--- src/rtl/lfsr_px_source.sv ---
// lfsr_px_source: SPI pixel pass-through or Galois-LFSR test-pattern source; LFSR_PX_COUNT_EN adds px_count_o.
// Latency: one cycle from spi_px_rdy_i or an LFSR step to the px_rdy_o pulse.
// No backpressure: px_rdy_o is a one-cycle pulse; run_i low pauses generation in place.
module lfsr_px_source #(
  parameter int                    PX_WIDTH   = 24,
  parameter int                    LFSR_WIDTH = 16,
  parameter logic [LFSR_WIDTH-1:0] LFSR_TAPS  = 16'hB400,
  parameter int                    PX_GAP     = 0
) (
  input  logic                clk_i,
  input  logic                nreset_i,
  input  logic                cfg_valid_i,
  input  logic [7:0]          cfg_byte_i,
  output logic                cfg_done_o,
  input  logic                select_input_i,
  input  logic [PX_WIDTH-1:0] spi_px_i,
  input  logic                spi_px_rdy_i,
  input  logic                run_i,
  output logic [PX_WIDTH-1:0] px_o,
  output logic                px_rdy_o,
  output logic                lfsr_done_o
`ifdef LFSR_PX_COUNT_EN
  ,
  output logic [15:0]         px_count_o
`endif
);
  localparam int NB = LFSR_WIDTH / 8;
  localparam int CW = $clog2(2 * NB + 1);
  localparam int GW = (PX_GAP > 0) ? $clog2(PX_GAP + 1) : 1;

  typedef enum logic [1:0] {S_LOAD, S_READY, S_RUN, S_DONE} state_t;
  state_t state_q, state_d;

  logic [CW-1:0]         byte_cnt_q, byte_idx;
  logic [LFSR_WIDTH-1:0] seed_q, stop_q, lfsr_q, lfsr_nxt, seed_guard;
  logic [LFSR_WIDTH-1:0] shift_seed, shift_stop;
  logic [GW-1:0]         gap_q;
  logic [PX_WIDTH-1:0]   gen_px;
  logic                  restart, accept, load_last, step, hit, run_entry;

  always_comb begin
    restart    = cfg_valid_i && (state_q == S_READY || state_q == S_DONE);
    accept     = cfg_valid_i && (state_q == S_LOAD || restart);
    byte_idx   = restart ? '0 : byte_cnt_q;
    load_last  = accept && (byte_idx == CW'(2 * NB - 1));
    shift_seed = LFSR_WIDTH'({seed_q, cfg_byte_i});
    shift_stop = LFSR_WIDTH'({stop_q, cfg_byte_i});
    // An all-zero seed would lock the LFSR up, so it is promoted to 1.
    seed_guard = (seed_q == '0) ? LFSR_WIDTH'(1) : seed_q;
    run_entry  = (state_q == S_READY) && !cfg_valid_i && run_i;
    step       = (state_q == S_RUN) && run_i && select_input_i && (gap_q == '0);
    lfsr_nxt   = (lfsr_q >> 1) ^ (lfsr_q[0] ? LFSR_TAPS : '0);
    hit        = (lfsr_nxt == stop_q) || (lfsr_nxt == seed_q);
  end

  for (genvar g = 0; g < PX_WIDTH; g++) begin : g_rep
    assign gen_px[g] = lfsr_nxt[g % LFSR_WIDTH];
  end

  always_comb begin
    state_d = state_q;
    case (state_q)
      S_LOAD:  if (load_last) state_d = S_READY;
      S_READY: if (cfg_valid_i) state_d = S_LOAD;
               else if (run_i) state_d = S_RUN;
      S_RUN:   if (step && hit) state_d = S_DONE;
      S_DONE:  if (cfg_valid_i) state_d = S_LOAD;
               else if (!run_i) state_d = S_READY;
      default: state_d = S_LOAD;
    endcase
  end

  always_ff @(posedge clk_i or negedge nreset_i) begin
    if (!nreset_i) state_q <= S_LOAD;
    else           state_q <= state_d;
  end

  always_ff @(posedge clk_i or negedge nreset_i) begin
    if (!nreset_i) begin
      byte_cnt_q  <= '0;
      seed_q      <= '0;
      stop_q      <= '0;
      lfsr_q      <= '0;
      gap_q       <= '0;
      cfg_done_o  <= 1'b0;
      lfsr_done_o <= 1'b0;
      px_o        <= '0;
      px_rdy_o    <= 1'b0;
    end else begin
      if (accept) begin
        byte_cnt_q <= load_last ? '0 : byte_idx + 1'b1;
        if (byte_idx < CW'(NB)) seed_q <= shift_seed;
        else                    stop_q <= shift_stop;
      end
      if (load_last) begin
        seed_q     <= seed_guard;
        lfsr_q     <= seed_guard;
        cfg_done_o <= 1'b1;
      end
      if (restart) begin
        cfg_done_o  <= 1'b0;
        lfsr_done_o <= 1'b0;
      end
      if (step) begin
        lfsr_q <= lfsr_nxt;
        gap_q  <= GW'(PX_GAP);
        if (hit) lfsr_done_o <= 1'b1;
      end else if (state_q == S_RUN && run_i && gap_q != '0) begin
        gap_q <= gap_q - 1'b1;
      end
      if (run_entry) gap_q <= '0;
      if (state_q == S_DONE && !cfg_valid_i && !run_i) begin
        lfsr_q      <= seed_q;
        lfsr_done_o <= 1'b0;
      end
      // SPI path owns the output whenever it is selected, regardless of state.
      if (!select_input_i) begin
        px_o     <= spi_px_i;
        px_rdy_o <= spi_px_rdy_i;
      end else if (step) begin
        px_o     <= gen_px;
        px_rdy_o <= 1'b1;
      end else begin
        px_rdy_o <= 1'b0;
      end
    end
  end

`ifdef LFSR_PX_COUNT_EN
  always_ff @(posedge clk_i or negedge nreset_i) begin
    if (!nreset_i)                             px_count_o <= '0;
    else if (run_entry)                        px_count_o <= '0;
    else if (step && px_count_o != 16'hFFFF)   px_count_o <= px_count_o + 1'b1;
  end
`endif

endmodule
--- config.mk ---
export PLATFORM = asap7
export DESIGN_NAME = lfsr_px_source
export DESIGN_NICKNAME = d
export VERILOG_FILES = /design/src/rtl/lfsr_px_source.sv
export SDC_FILE = /design/constraint.sdc
export NUM_CORES = 1
export LEC_CHECK = 0
export BUFFER_PORTS_ARGS = -buffer_cell BUFx2_ASAP7_75t_R
export CAP_MARGIN = 25
export CORE_MARGIN = 0.5
export CORE_UTILIZATION = 63
export CORNER = BC
export DETAILED_ROUTE_END_ITERATION = 16
export PLACE_DENSITY = 0.85
export SLEW_MARGIN = 40
export SYNTH_ARGS = -nofsm -noshare
export SYNTH_HDL_FRONTEND = slang
export SYNTH_SLANG_ARGS = --single-unit
--- constraint.sdc ---
# times in ps, capacitances in fF
create_clock -name clk_i -period 460 [get_ports clk_i]
set_input_delay 0 -clock clk_i [delete_from_list [all_inputs] [get_ports clk_i]]
set_output_delay 0 -clock clk_i [all_outputs]
set_load 0.5 [all_outputs]
# Word-level counts from Yosys, hierarchy flattened
# Index checks and enable logic that the tools add are counted.
# word_totals
ff_bits	81
out_inout_bits	27
in_bits	38
# op_classes
add_sub_neg	2
bitwise_logic	3
n_reduce_logical	27
n_lt_le_gt_ge	1
n_eq_ne	11
n_mux	30
# op_table
op	count
$mux 16	8
$mux 24	2
$eq 16x16->1	2
$logic_not 16->1	1
$xor 15x16->16	1
$logic_and 1x1->1	12
$mux 2	6
$mux 1	11
$pmux 2 s4	1
$mux 3	2
$ne 3x3->1 const B	2
$reduce_bool 2->1	3
$reduce_bool 3->1	2
$eq 2x2->1 const B	2
$ne 2x1->1 const B	2
$reduce_and 2->1	2
$reduce_and 4->1	1
$add 3x1->3 const B	1
$eq 3x2->1 const B	1
$logic_or 1x1->1	3
$lt 3x2->1 const B	1
$eq 2x1->1 const B	1
$logic_not 1->1	2
$logic_not 2->1	1
other kinds (3)	4

# Longest topological paths before layout
# Gate-level depths: netlist of run 1.
# depth
word_depth	9
ltp_mapped	8
depth_no_buf	6

# Worst setup path after synthesis of run 1
# Ideal clock, no wire load.
# synth_path
path_kind	register to register
from	register lfsr_q[0]
to	register lfsr_done_o
setup_time_ps	14.7
path_buffers	1
arrival_ps	191.2
stages_incl_launch_ff	8
slack_ps	254.2
required_time_ps	445.3
cell_sequence	DFFASRHQNx1 > BUFx12f > XOR2x1 > XOR2x1 > AND5x2 > AND5x2 > OA21x2 > OA21x2
# synth_between
elab_chain_cells	7
elab_cells_between_ends	8
classes_between	2 x eq/ne; 4 x mux; 1 x bitwise; 1 x reduce/logical
# synth_lines
item	line	source
start: declaration	35	logic [LFSR_WIDTH-1:0] seed_q, stop_q, lfsr_q, lfsr_nxt, seed_guard;
start signal: assignment	97	lfsr_q <= seed_guard;
start signal: assignment	105	lfsr_q <= lfsr_nxt;
start signal: assignment	113	lfsr_q <= seed_q;
$mux 16 (*)	52	lfsr_nxt = (lfsr_q >> 1) ^ (lfsr_q[0] ? LFSR_TAPS : '0);
$xor 15x16->16 (*)	52	
$eq 16x16->1	53	hit = (lfsr_nxt == stop_q) || (lfsr_nxt == seed_q);
$logic_or 1x1->1 (*)	53	
$mux 1 (*)	107	if (hit) lfsr_done_o <= 1'b1;
$mux 1 (*)	104	if (step) begin
$mux 1 (*)	112	if (state_q == S_DONE && !cfg_valid_i && !run_i) begin
end signal: assignment	102	lfsr_done_o <= 1'b0;
end signal: assignment	107	
end signal: assignment	114	lfsr_done_o <= 1'b0;
end: declaration	21	output logic lfsr_done_o
# Every way passes the cells marked *; elsewhere a longest branch is shown, timed or not.
# A chain may end at the register's enable or synchronous reset.

# Worst setup path in the final report of run 1
# layout_path
from	register state_q[1]
to	register lfsr_q[8]
# layout_between
elab_chain_cells	7
elab_cells_between_ends	19
classes_between	4 x eq/ne; 3 x mux; 12 x reduce/logical
# layout_lines
item	line	source
start: declaration	32	state_t state_q, state_d;
start signal: assignment	75	else state_q <= state_d;
$eq 2x1->1 or $eq 2x2->1 (tied branches)	42, 112	
$logic_or 1x1->1	42	restart = cfg_valid_i && (state_q == S_READY || state_q == S_DONE);
$logic_and 1x1->1	42	
$mux 3 or $logic_or 1x1->1 (tied branches)	44, 43	
$eq 3x2->1 or $logic_and 1x1->1 (tied branches)	45, 43	
$logic_and 1x1->1	45	load_last = accept && (byte_idx == CW'(2 * NB - 1));
$reduce_bool 3->1 (no line)	--	
# Parallel ways exist; a longest one is shown, timed or not.

==> summary.md, run 1 <==
| Metric | Value |
|---|---|
| Status | `completed` |
| Resize count post-CTS | `0` |
| Pwr Total | `1.46 mW` |
| Die height | `between 10 and 15 um` |
| Pleak | `42.1 nW` |
| Via/cell ratio | `6.96` |
| Critical-path cell list | `INVx2, AND4x1, NAND2x1, BUFx3, NAND3x2, NOR2x1, AO21x1` |
| Routed wire length | `roughly 1600 um` |
| Setup_tns | `0 ps` |
| Remaining antenna violation count | `0` |
| CTS tree | `built` |
| Vias | `around 5,500` |
| Slew Limit Fails | `0` |
| Setup violations, final | `0` |
| I/O pins | `65` |
| Min cycle time layout | `256 ps` |
| Worst Setup Slack post-DPL | `about 180 ps` |
| Clock Path Buffers | `2` |
| RSZ-0062 raised after global routing | `no` |
| IO Port Bufs | `64` |
| Clock Skew | `4.93 ps` |
| Worst-margin pin slew | `between 100 and 150 ps` |
| Crit Path Max Fanout | `31` |
| Routed length per placed instance | `2.03 um` |
| Clock latency at the later pin of the worst-skew pair | `around 49 ps` |
| Vias in the first global route | `4,707` |
| First-pass GRT wire length | `2260 um` |
| Synth unique cells | `29` |
| Max Freq | `3.90 GHz` |
| Initial core utilization | `0.644` |
| Die area | `approximately 120 sq um` |
| Slowest Stage Delay on Critical Path | `64 ps` |
| Slew HR | `0.571` |
| Yosys Warn Count | `1` |
| DRC | `0` |
| Hold_ws | `2.71 ps` |
| CP startpoint kind | `flip-flop` |
| Core Util, Final | `0.851` |
| Core area | `101 sq um` |
| Crit end category | `flip-flop` |
| Core Rows | `37` |
| Worst-path clk slew | `30 ps` |
| CP bufs+invs | `2` |
| Cell count after synthesis | `430` |
| First-pass detailed-route iteration total | `5` |
| Total CTS buffers | `9` |
| Final Hold Viols | `0` |
| CP max-delay cell | `DFFASRHQNx1` |
| Avg Cell Area, Syn | `0.151 sq um` |
| VDD IR max | `5.84 mV` |
| Share of layout cells above drive strength 1 | `0.449` |
| Max-cap violations | `0` |
| CTS hold repair buffers | `129` |
| GRT Overall Usage | `0.145` |
| Dpl hpwl | `879 um` |
| Pwr dens | `between 15,000 and 20,000 nW/um^2` |
| Die width | `roughly 11 um` |
| Critical path class | `reg -> reg` |
| Fin crit share | `0.557` |
| H-tree lvl count | `3` |
| WP data required | `506 ps` |
| Number of diodes | `0` |
| Clk root buf | `BUFx2` |
| Post-synthesis sequential area ratio | `0.472` |
| Hold Path Class | `in -> reg` |
| CTS sink cnt | `slightly above 80` |
| Worst path arrival time | `between 300 and 400 ps` |
| Crit-path leading delay family | `simple AND/OR/NAND/NOR gates` |
| Layout fillers | `390` |
| DR iter-0 viols | `between 150 and 200` |
| Largest net degree at the start of global routing | `54` |
| Nets | `750` |
| Grt ovf | `0` |
| GPL Wtd Cong | `around 0.57` |
| Setup Fix Bufs, Post-CTS | `0` |
| Synth-to-Final Area Change | `32.0%` |
| Synth Register Bits | `between 80 and 90` |
| Syn Std Cell Area | `65.0 sq um` |
| Final worst setup slack | `approximately 200 ps` |
==> path summary, 6_finish.rpt <==
| path | slack (ps) | end | start | depth (start not counted) |
|---|---|---|---|---|
| setup / recovery | 204 | lfsr_q[8] | state_q[1] | 7 |
| hold / removal | 3 | px_o[10] | select_input_i | 2 |
| setup reg to reg | 204 | lfsr_q[8] | state_q[1] | 7 |
| hold reg to reg | 41 | stop_q[11] | stop_q[11] | 1 |
| max in group asynchronous | 408 | seed_q[8] | nreset_i | 5 |
| min in group asynchronous | 3 | seed_q[4] | nreset_i | 5 |
==> metal layers <==
metal  track usage  up-vias  wire length (um)
M6               0        0                 0
M1               -     1933                 -
M4          0.0291       49               199
M2           0.328     2957               504
M3           0.318      565               867
M5          0.0298        0                31
M7               0        -                 0
==> final cells by class <==
| cell class | instances | area [sq um] | area share |
|---|---|---|---|
| tap | 74 | 2.16 | 0.0251 |
| clock inverter | 4 | 0.306 | 0.00357 |
| multi-input combinational | 286 | 30.5 | 0.355 |
| sequential | 81 | 30.7 | 0.358 |
| timing repair buffer | 217 | 15.9 | 0.185 |
| clock buffer | 12 | 1.18 | 0.0138 |
| tie | 81 | 3.54 | 0.0413 |
| inverter | 36 | 1.59 | 0.0185 |
==> cells by family after synthesis <==
family | Yosys count | share of synthesized area
AO/OA/AOI/OAI | 131 | 0.206
XOR/XNOR | 35 | 0.0868
buffers and inverters | 62 | 0.0599
flip-flops | 81 | 0.472
other | 1 | 0.000673
AND/OR/NAND/NOR | 120 | 0.175
==> power breakdown <==
| part | internal [mW] | switching [mW] |
|---|---|---|
| Combinational | 0.431 | 0.304 |
| Sequential | 0.405 | 0.168 |
| Clock | 0.0606 | 0.0952 |
| Total | 0.896 | 0.567 |
==> through the flow <==
step | area, sq um | instances
2_1_floorplan | 68.5 | 510
3_3_place_gp | 73.3 | 625
3_5_place_dp | 73.3 | 625
4_1_cts | 84.2 | 770
5_1_grt | 85.8 | 791
6_report | 85.8 | 791
==> Yosys cell counts <==
cell,count,area [sq um]
DFFASRHQNx1,81,30.7
AO21x1,60,5.25
NOR2x1,37,3.24
INVx1,35,1.53
XNOR2x2,30,4.81
AOI21x1,29,3.38
AND3x1,26,2.27
OA211x2,25,2.92
NAND2x1,23,2.01
BUFx2,16,1.17
AND2x2,13,1.14
OA21x2,13,1.33
AND4x1,8,0.816
BUFx3,6,0.525
AND5x1,3,0.350
BUFx4f,3,0.350
OAI21x1,3,0.350
OR3x1,3,0.262
XOR2x2,3,0.481
AND5x2,2,0.583
NAND3x1,2,0.321
XOR2x1,2,0.350
BUFx12f,1,0.262
INVx2,1,0.0583
NOR3x1,1,0.160
OAI22x1,1,0.146
OR3x2,1,0.102
OR4x1,1,0.102
TIEHIx1,1,0.0437
==> cells in the final DEF (no fill, tap or decap), types with 2 or more instances in the layout <==
cell	instances
OR3x1	3
AND5x2	2
BUFx2	223
NAND2x1	23
INVx3	3
AND4x1	8
TIEHIx1	81
OAI21x1	3
BUFx8	3
AND2x2	13
DFFASRHQNx1	81
AO21x1	60
AOI21x1	29
NOR2x1	37
INVx1	35
AND3x1	26
XNOR2x2	30
OA21x2	13
BUFx3	3
XOR2x2	3
OA211x2	25
XOR2x1	2
AND5x1	3
==> registers in the layout, indices dropped and copies added (netlist names) <==
signal,cells
cfg_done_o,1
lfsr_done_o,1
stop_q,16
lfsr_q,16
gap_q,1
seed_q,16
byte_cnt_q,3
px_o,24
state_q,2
px_rdy_o,1
Power figures use the tool's default switching activity.
==> inputs of run 2 (changes only) <==
- CORE_UTILIZATION: 63 -> 53
- PLACE_DENSITY: 0.85 -> 0.76
- clock period: 460 -> 229 ps (I/O delays scaled with it)
==> run 2 against run 1 <==
  * Cell area grew 2.7%
  * The flow now finishes with violations (setup timing)
  * Largest power group unchanged
  * Clock-buffer cell count grew 1
  * Register-to-register slack lost 200 ps
  * Clock skew shrank 1.4 ps
  * Critical endpoint is now px_o[17]
==> summary.md, run 2 (same netlist as run 1, synthesis figures left out) <==
| Metric | Value |
|---|---|
| Multi-input gate area | `30.4 sq um (was 30.5 sq um)` |
| Hold Path Class | `in -> reg (unchanged)` |
| Sequential share of power | `0.354 (was 0.391)` |
| Setup_tns | `-0.656 ps (was 0 ps)` |
| GPL Wtd Cong | `0.623 (was 0.565)` |
| Pwr dens | `35,000 nW/um^2 (was 17,000 nW/um^2)` |
| Number of diodes | `0 (unchanged)` |
| Total CTS buffers | `9 (unchanged)` |
| Final Hold Viols | `0 (unchanged)` |
| Synth-to-Final Area Change | `35.6% (was 32.0%)` |
| Dpl hpwl | `936 um (was 879 um)` |
| Core area | `119 sq um (was 101 sq um)` |
| Logic pwr share | `0.520 (was 0.502)` |
| Most flops, register | `px_o (unchanged)` |
| Sw power | `1.14 mW (was 567 uW)` |
| Slew Limit Fails | `0 (unchanged)` |
| GRT Overall Usage | `0.124 (was 0.145)` |
| Slew HR | `0.466 (was 0.571)` |
| Initial core utilization | `0.546 (was 0.644)` |
| Clk root buf | `BUFx4 (was BUFx2)` |
| Failing checks | `setup timing` |
| Hold_ws | `0.942 ps (was 2.71 ps)` |
| Pwr Total | `3.08 mW (was 1.46 mW)` |
| Grt ovf | `0 (unchanged)` |
| Die area | `146 sq um (was 125 sq um)` |
| Crit Path Max Fanout | `53 (was 31)` |
| Post-route insts no fill | `811 (was 791)` |
| Worst Setup Slack post-DPL | `16.4 ps (was 175 ps)` |
| Reg2reg setup slack | `-0.7 ps (was 204 ps)` |
| CTS tree | `built (unchanged)` |
| VDD IR max | `15.7 mV (was 5.84 mV)` |
| Critical path class | `reg -> reg (unchanged)` |
| Fin crit share | `1.00 (was 0.557)` |
| Min cycle time layout | `230 ps (was 256 ps)` |
| Die width | `12.1 um (was 11.2 um)` |
| Internal power | `1.95 mW (was 896 uW)` |
| H-tree lvl count | `3 (unchanged)` |
| Status | `finished, violations left (was completed)` |
| Dpl cell area | `75.7 sq um (was 73.3 sq um)` |
| Layout fillers | `536 (was 390)` |
| Final instance area | `88.2 sq um (was 85.8 sq um)` |
| DRT M2 WL | `523 um (was 504 um)` |
| WP data required | `273 ps (was 506 ps)` |
| Nets | `764 (was 750)` |
| Sw Share | `0.368 (was 0.388)` |
| Commonest non-fill, non-tap cell in the layout | `BUFx2 (unchanged)` |
| CTS sink cnt | `81 (unchanged)` |
| Core Util, Final | `0.741 (was 0.851)` |
| M3 WL post-DR | `804 um (was 867 um)` |
| First-pass GRT wire length | `2360 um (was 2260 um)` |
| First-pass detailed-route iteration total | `4 (was 5)` |
| Register area | `30.7 sq um (unchanged)` |
| Final worst setup slack | `-0.656 ps (was 204 ps)` |
| Clock Skew | `3.49 ps (was 4.93 ps)` |
| Max reg flops | `24 (unchanged)` |
| CP startpoint kind | `flip-flop (unchanged)` |
| I/O pins | `65 (unchanged)` |
| DR iter-0 viols | `212 (was 181)` |
| Clock latency at the later pin of the worst-skew pair | `48 ps (was 49 ps)` |
| Pleak | `44.4 nW (was 42.1 nW)` |
| Post-Place Cells | `651 (was 625)` |
| Worst path arrival time | `274 ps (was 302 ps)` |
| Die height | `12.1 um (was 11.2 um)` |
| DRC | `0 (unchanged)` |
| Routed length per placed instance | `1.88 um (was 2.03 um)` |
| M4 Wirelength | `162 um (was 199 um)` |
| Max Freq | `4.35 GHz (was 3.90 GHz)` |
| Share of layout cells above drive strength 1 | `0.458 (was 0.449)` |
| Worst-margin pin slew | `171 ps (was 137 ps)` |
| Setup Fix Bufs, Post-CTS | `0 (unchanged)` |
| Vias | `5,380 (was 5,504)` |
| Worst-path clk slew | `19 ps (was 30 ps)` |
| Via/cell ratio | `6.63 (was 6.96)` |
| IO Port Bufs | `64 (unchanged)` |
| Remaining antenna violation count | `0 (unchanged)` |
| Core Rows | `40 (was 37)` |
| Largest net degree at the start of global routing | `74 (was 54)` |
| Clk network pwr share | `0.126 (was 0.106)` |
| Setup violations, final | `1 (was 0)` |
| Vias in the first global route | `4,796 (was 4,707)` |
| Most frequent cells in the layout | `BUFx2 (208), DFFASRHQNx1 (81), TIEHIx1 (81) (was BUFx2 (223), DFFASRHQNx1 (81), TIEHIx1 (81))` |
| Routed wire length | `1520 um (was 1600 um)` |
| Max-cap violations | `0 (unchanged)` |
| Resize count post-CTS | `0 (unchanged)` |
| Crit end category | `flip-flop (unchanged)` |
| Clock Path Buffers | `2 (unchanged)` |
==> run 2: area by class of cell <==
class | count | area share
Tap cell | 80 | 0.0265
Inverter | 36 | 0.0180
Timing Repair Buffer | 231 | 0.200
Clock buffer | 13 | 0.0197
Multi-Input combinational cell | 286 | 0.345
Clock inverter | 3 | 0.00265
Sequential cell | 81 | 0.348
Tie cell | 81 | 0.0402
==> run 2: final timing paths <==
check	endpoint	depth (start not counted)	start
max in group asynchronous	seed_q[0]	5	nreset_i
min in group asynchronous	lfsr_q[5]	5	nreset_i
setup reg to reg	px_o[17]	7	state_q[1]
hold reg to reg	stop_q[9]	1	stop_q[9]
setup / recovery	px_o[17]	7	state_q[1]
hold / removal	stop_q[0]	5	cfg_byte_i[0]
==> run 2: power groups by stage <==
stage                     Clock (mW)  Combinational (mW)  Sequential (mW)
final                          0.388                1.60             1.09
after global routing           0.407                1.67             1.10
after CTS                      0.388                1.58             1.09
after detailed placement           0                1.47             1.10
after global placement             0                1.46             1.10
after floorplan                    0                1.24             1.07
==> run 2: what timing repair did <==
item,in CTS,in global routing
endpoints found under the hold margin,136,10
hold buffers,134,10
endpoints found under the setup margin,0,0
==> run 2: routing by layer <==
layer | track usage | part of all wire
M7 | 0 | 0
M3 | 0.256 | 0.53
M6 | 0 | 0
M5 | 0.0271 | 0.021
M4 | 0.0300 | 0.11
M2 | 0.297 | 0.34
==> run 2: critical path: stages, from the launching register on <==
cell         delay [ps]
DFFASRHQNx1          53
INVx2                13
AND4x1               34
BUFx24               26
NAND2x1              14
OA211x2              30
AO21x1               17
BUFx2                14
==> inputs of run 3 (changes only) <==
- CORE_ASPECT_RATIO: unset -> 0.9
- GPL_TIMING_DRIVEN: unset -> 0
==> run 3 against run 2 <==
  * The run now ends clean
  * Sequential power about the same
  * Combinational power decreased by 3%
  * Cell count increased by 0.25%
  * First-iteration DRC count is 35% lower
  * Non-clock buffer count is 8 higher
  * Via count decreased by 2.6%
  * Global-route usage rose by 0.24 points
  * Critical path depth is 1 lower
  * Flip-flop and latch count stayed put
  * Total power fell by 2.7%
  * Sequential share of layout area fell by 0.098 points
  * Cell area rose by 0.28%
  * Critical endpoint is now lfsr_done_o
  * Highest routed layer unchanged
==> summary.md, run 3 (same netlist as run 1, synthesis figures left out) <==
| Metric | Value |
|---|---|
| Status | `completed (was finished, violations left)` |
| Post-Place Cells | `651 (unchanged)` |
| Crit end category | `flip-flop (unchanged)` |
| Synth-to-Final Area Change | `36.0% (was 35.6%)` |
| Via/cell ratio | `6.44 (was 6.63)` |
| DR iter-0 viols | `137 (was 212)` |
| Final Hold Viols | `0 (unchanged)` |
| Core area | `119 sq um (about the same)` |
| Clock Skew | `3.05 ps (was 3.49 ps)` |
| Min cycle time layout | `224 ps (was 230 ps)` |
| Worst-margin pin slew | `75.0 ps (was 171 ps)` |
| Layout fillers | `537 (was 536)` |
| Routed length per placed instance | `1.81 um (was 1.88 um)` |
| Core Rows | `38 (was 40)` |
| Max-cap violations | `0 (unchanged)` |
| WP data required | `264 ps (was 273 ps)` |
| I/O pins | `65 (unchanged)` |
| DRC | `0 (unchanged)` |
| Grt ovf | `0 (unchanged)` |
| Dpl cell area | `76.0 sq um (was 75.7 sq um)` |
| VDD IR max | `10.4 mV (was 15.7 mV)` |
| Commonest non-fill, non-tap cell in the layout | `BUFx2 (unchanged)` |
| Logic pwr share | `0.516 (was 0.520)` |
| Share of layout cells above drive strength 1 | `0.463 (was 0.458)` |
| Most flops, register | `px_o (unchanged)` |
| Max Freq | `4.46 GHz (was 4.35 GHz)` |
| Remaining antenna violation count | `0 (unchanged)` |
| Die width | `12.7 um (was 12.1 um)` |
| Setup violations, final | `0 (was 1)` |
| First-pass detailed-route iteration total | `4 (unchanged)` |
| Worst path arrival time | `259 ps (was 274 ps)` |
| Clock Path Buffers | `2 (unchanged)` |
| Number of diodes | `0 (unchanged)` |
| M4 Wirelength | `141 um (was 162 um)` |
| First-pass GRT wire length | `2330 um (was 2360 um)` |
| Final instance area | `88.4 sq um (was 88.2 sq um)` |
| GRT Overall Usage | `0.126 (was 0.124)` |
| RSZ-0062 raised after global routing | `no` |
| Clk root buf | `BUFx4 (unchanged)` |
| Dpl hpwl | `982 um (was 936 um)` |
| Clock latency at the later pin of the worst-skew pair | `49 ps (was 48 ps)` |
| Die height | `11.5 um (was 12.1 um)` |
| Die area | `146 sq um (about the same)` |
| Vias | `5,238 (was 5,380)` |
| Most frequent cells in the layout | `BUFx2 (225), DFFASRHQNx1 (81), TIEHIx1 (81) (was BUFx2 (208), DFFASRHQNx1 (81), TIEHIx1 (81))` |
| Pleak | `44.7 nW (was 44.4 nW)` |
| Vias in the first global route | `4,807 (was 4,796)` |
| IO Port Bufs | `63 (was 64)` |
| Setup_tns | `0 ps (was -0.656 ps)` |
| Register area | `30.7 sq um (unchanged)` |
| CTS tree | `built (unchanged)` |
| Sequential share of power | `0.371 (was 0.354)` |
| Sw power | `1.11 mW (was 1.14 mW)` |
| H-tree lvl count | `3 (unchanged)` |
| Hold Path Class | `in -> reg (unchanged)` |
| Sw Share | `0.371 (was 0.368)` |
| Routed wire length | `1470 um (was 1520 um)` |
| Hold_ws | `3.52 ps (was 0.942 ps)` |
| Max reg flops | `24 (unchanged)` |
| Largest net degree at the start of global routing | `38 (was 74)` |
| DRT M2 WL | `513 um (was 523 um)` |
| Slew Limit Fails | `0 (unchanged)` |
| Clk network pwr share | `0.113 (was 0.126)` |
| Internal power | `1.89 mW (was 1.95 mW)` |
| Critical path class | `reg -> reg (unchanged)` |
| Multi-input gate area | `30.4 sq um (unchanged)` |
| Pwr dens | `34,000 nW/um^2 (was 35,000 nW/um^2)` |
| GPL Wtd Cong | `0.565 (was 0.623)` |
| Worst-path clk slew | `18 ps (was 19 ps)` |
| Post-route insts no fill | `813 (was 811)` |
| Reg2reg setup slack | `5 ps (was -0.7 ps)` |
| Crit Path Max Fanout | `5 (was 53)` |
| M3 WL post-DR | `791 um (was 804 um)` |
| Resize count post-CTS | `0 (unchanged)` |
| Initial core utilization | `0.546 (about the same)` |
| Nets | `772 (was 764)` |
| Fin crit share | `0.980 (was 1.00)` |
| Slew HR | `0.766 (was 0.466)` |
| CP startpoint kind | `flip-flop (unchanged)` |
| Total CTS buffers | `9 (unchanged)` |
| CTS sink cnt | `81 (unchanged)` |
-- run 3: cell types whose count changed in the layout (fill, tap and decap cells not counted) --
cell / change
INVx4: -1
BUFx12f: +1
BUFx6f: -2
BUFx16f: +2
BUFx3: -11
BUFx8: -2
BUFx2: +17
BUFx24: -1
BUFx4f: +3
-- run 3: worst max-delay path, cell delays in order, from the launching register on --
cell and delay (ps):
DFFASRHQNx1 62, XNOR2x2 28, AND4x1 24, AND5x2 30, AND5x2 29, OA21x2 19
OA21x2 16
-- run 3: power groups by stage --
stage	registers [mW]	clock network (mW)	logic (mW)
floorplan	1.07	0	1.24
global placement	1.13	0	1.39
detailed placement	1.13	0	1.41
CTS	1.11	0.339	1.52
global route	1.13	0.356	1.61
finish	1.12	0.338	1.55
-- run 3: cell type report --
type	instances	share of cell area
clock inverter	2	0.00165
buffer	26	0.0261
sequential	81	0.347
tie	81	0.0401
tap	76	0.0251
clock buffer	12	0.0165
timing repair buffer	213	0.182
inverter	36	0.0180
multi-input combinational	286	0.344
-- run 3: final timing paths --
kind,start,endpoint,cells after the start
max,lfsr_q[15],lfsr_done_o,6
min,cfg_byte_i[0],stop_q[0],5
max reg2reg,lfsr_q[15],lfsr_done_o,6
min reg2reg,cfg_done_o,cfg_done_o,1
max in group asynchronous,nreset_i,px_o[9],7
min in group asynchronous,nreset_i,stop_q[7],6
-- run 3: metrics by stage --
step                      power [mW]   util  setup slack, ps
final                           3.00  0.742             4.59
after global routing            3.09  0.742             3.07
after CTS                       2.97  0.733             4.82
after detailed placement        2.53  0.638             8.22
after global placement          2.51  0.632             9.06
after floorplan                 2.31      -             23.2
-- run 3: timing repair --
action | in CTS | in global routing
hold endpoints to repair | 138 | 12
setup endpoints to repair | 0 | 13
setup buffers | 0 | 2
hold buffers | 134 | 12
-- run 3: per-layer routing --
metal / GRT usage / up-vias / share of wire
M7: 0 / - / 0
M5: 0.0209 / 0 / 0.018
M3: 0.276 / 353 / 0.54
M4: 0.0419 / 32 / 0.096
M1: - / 1975 / -
M2: 0.277 / 2878 / 0.35
M6: 0 / 0 / 0
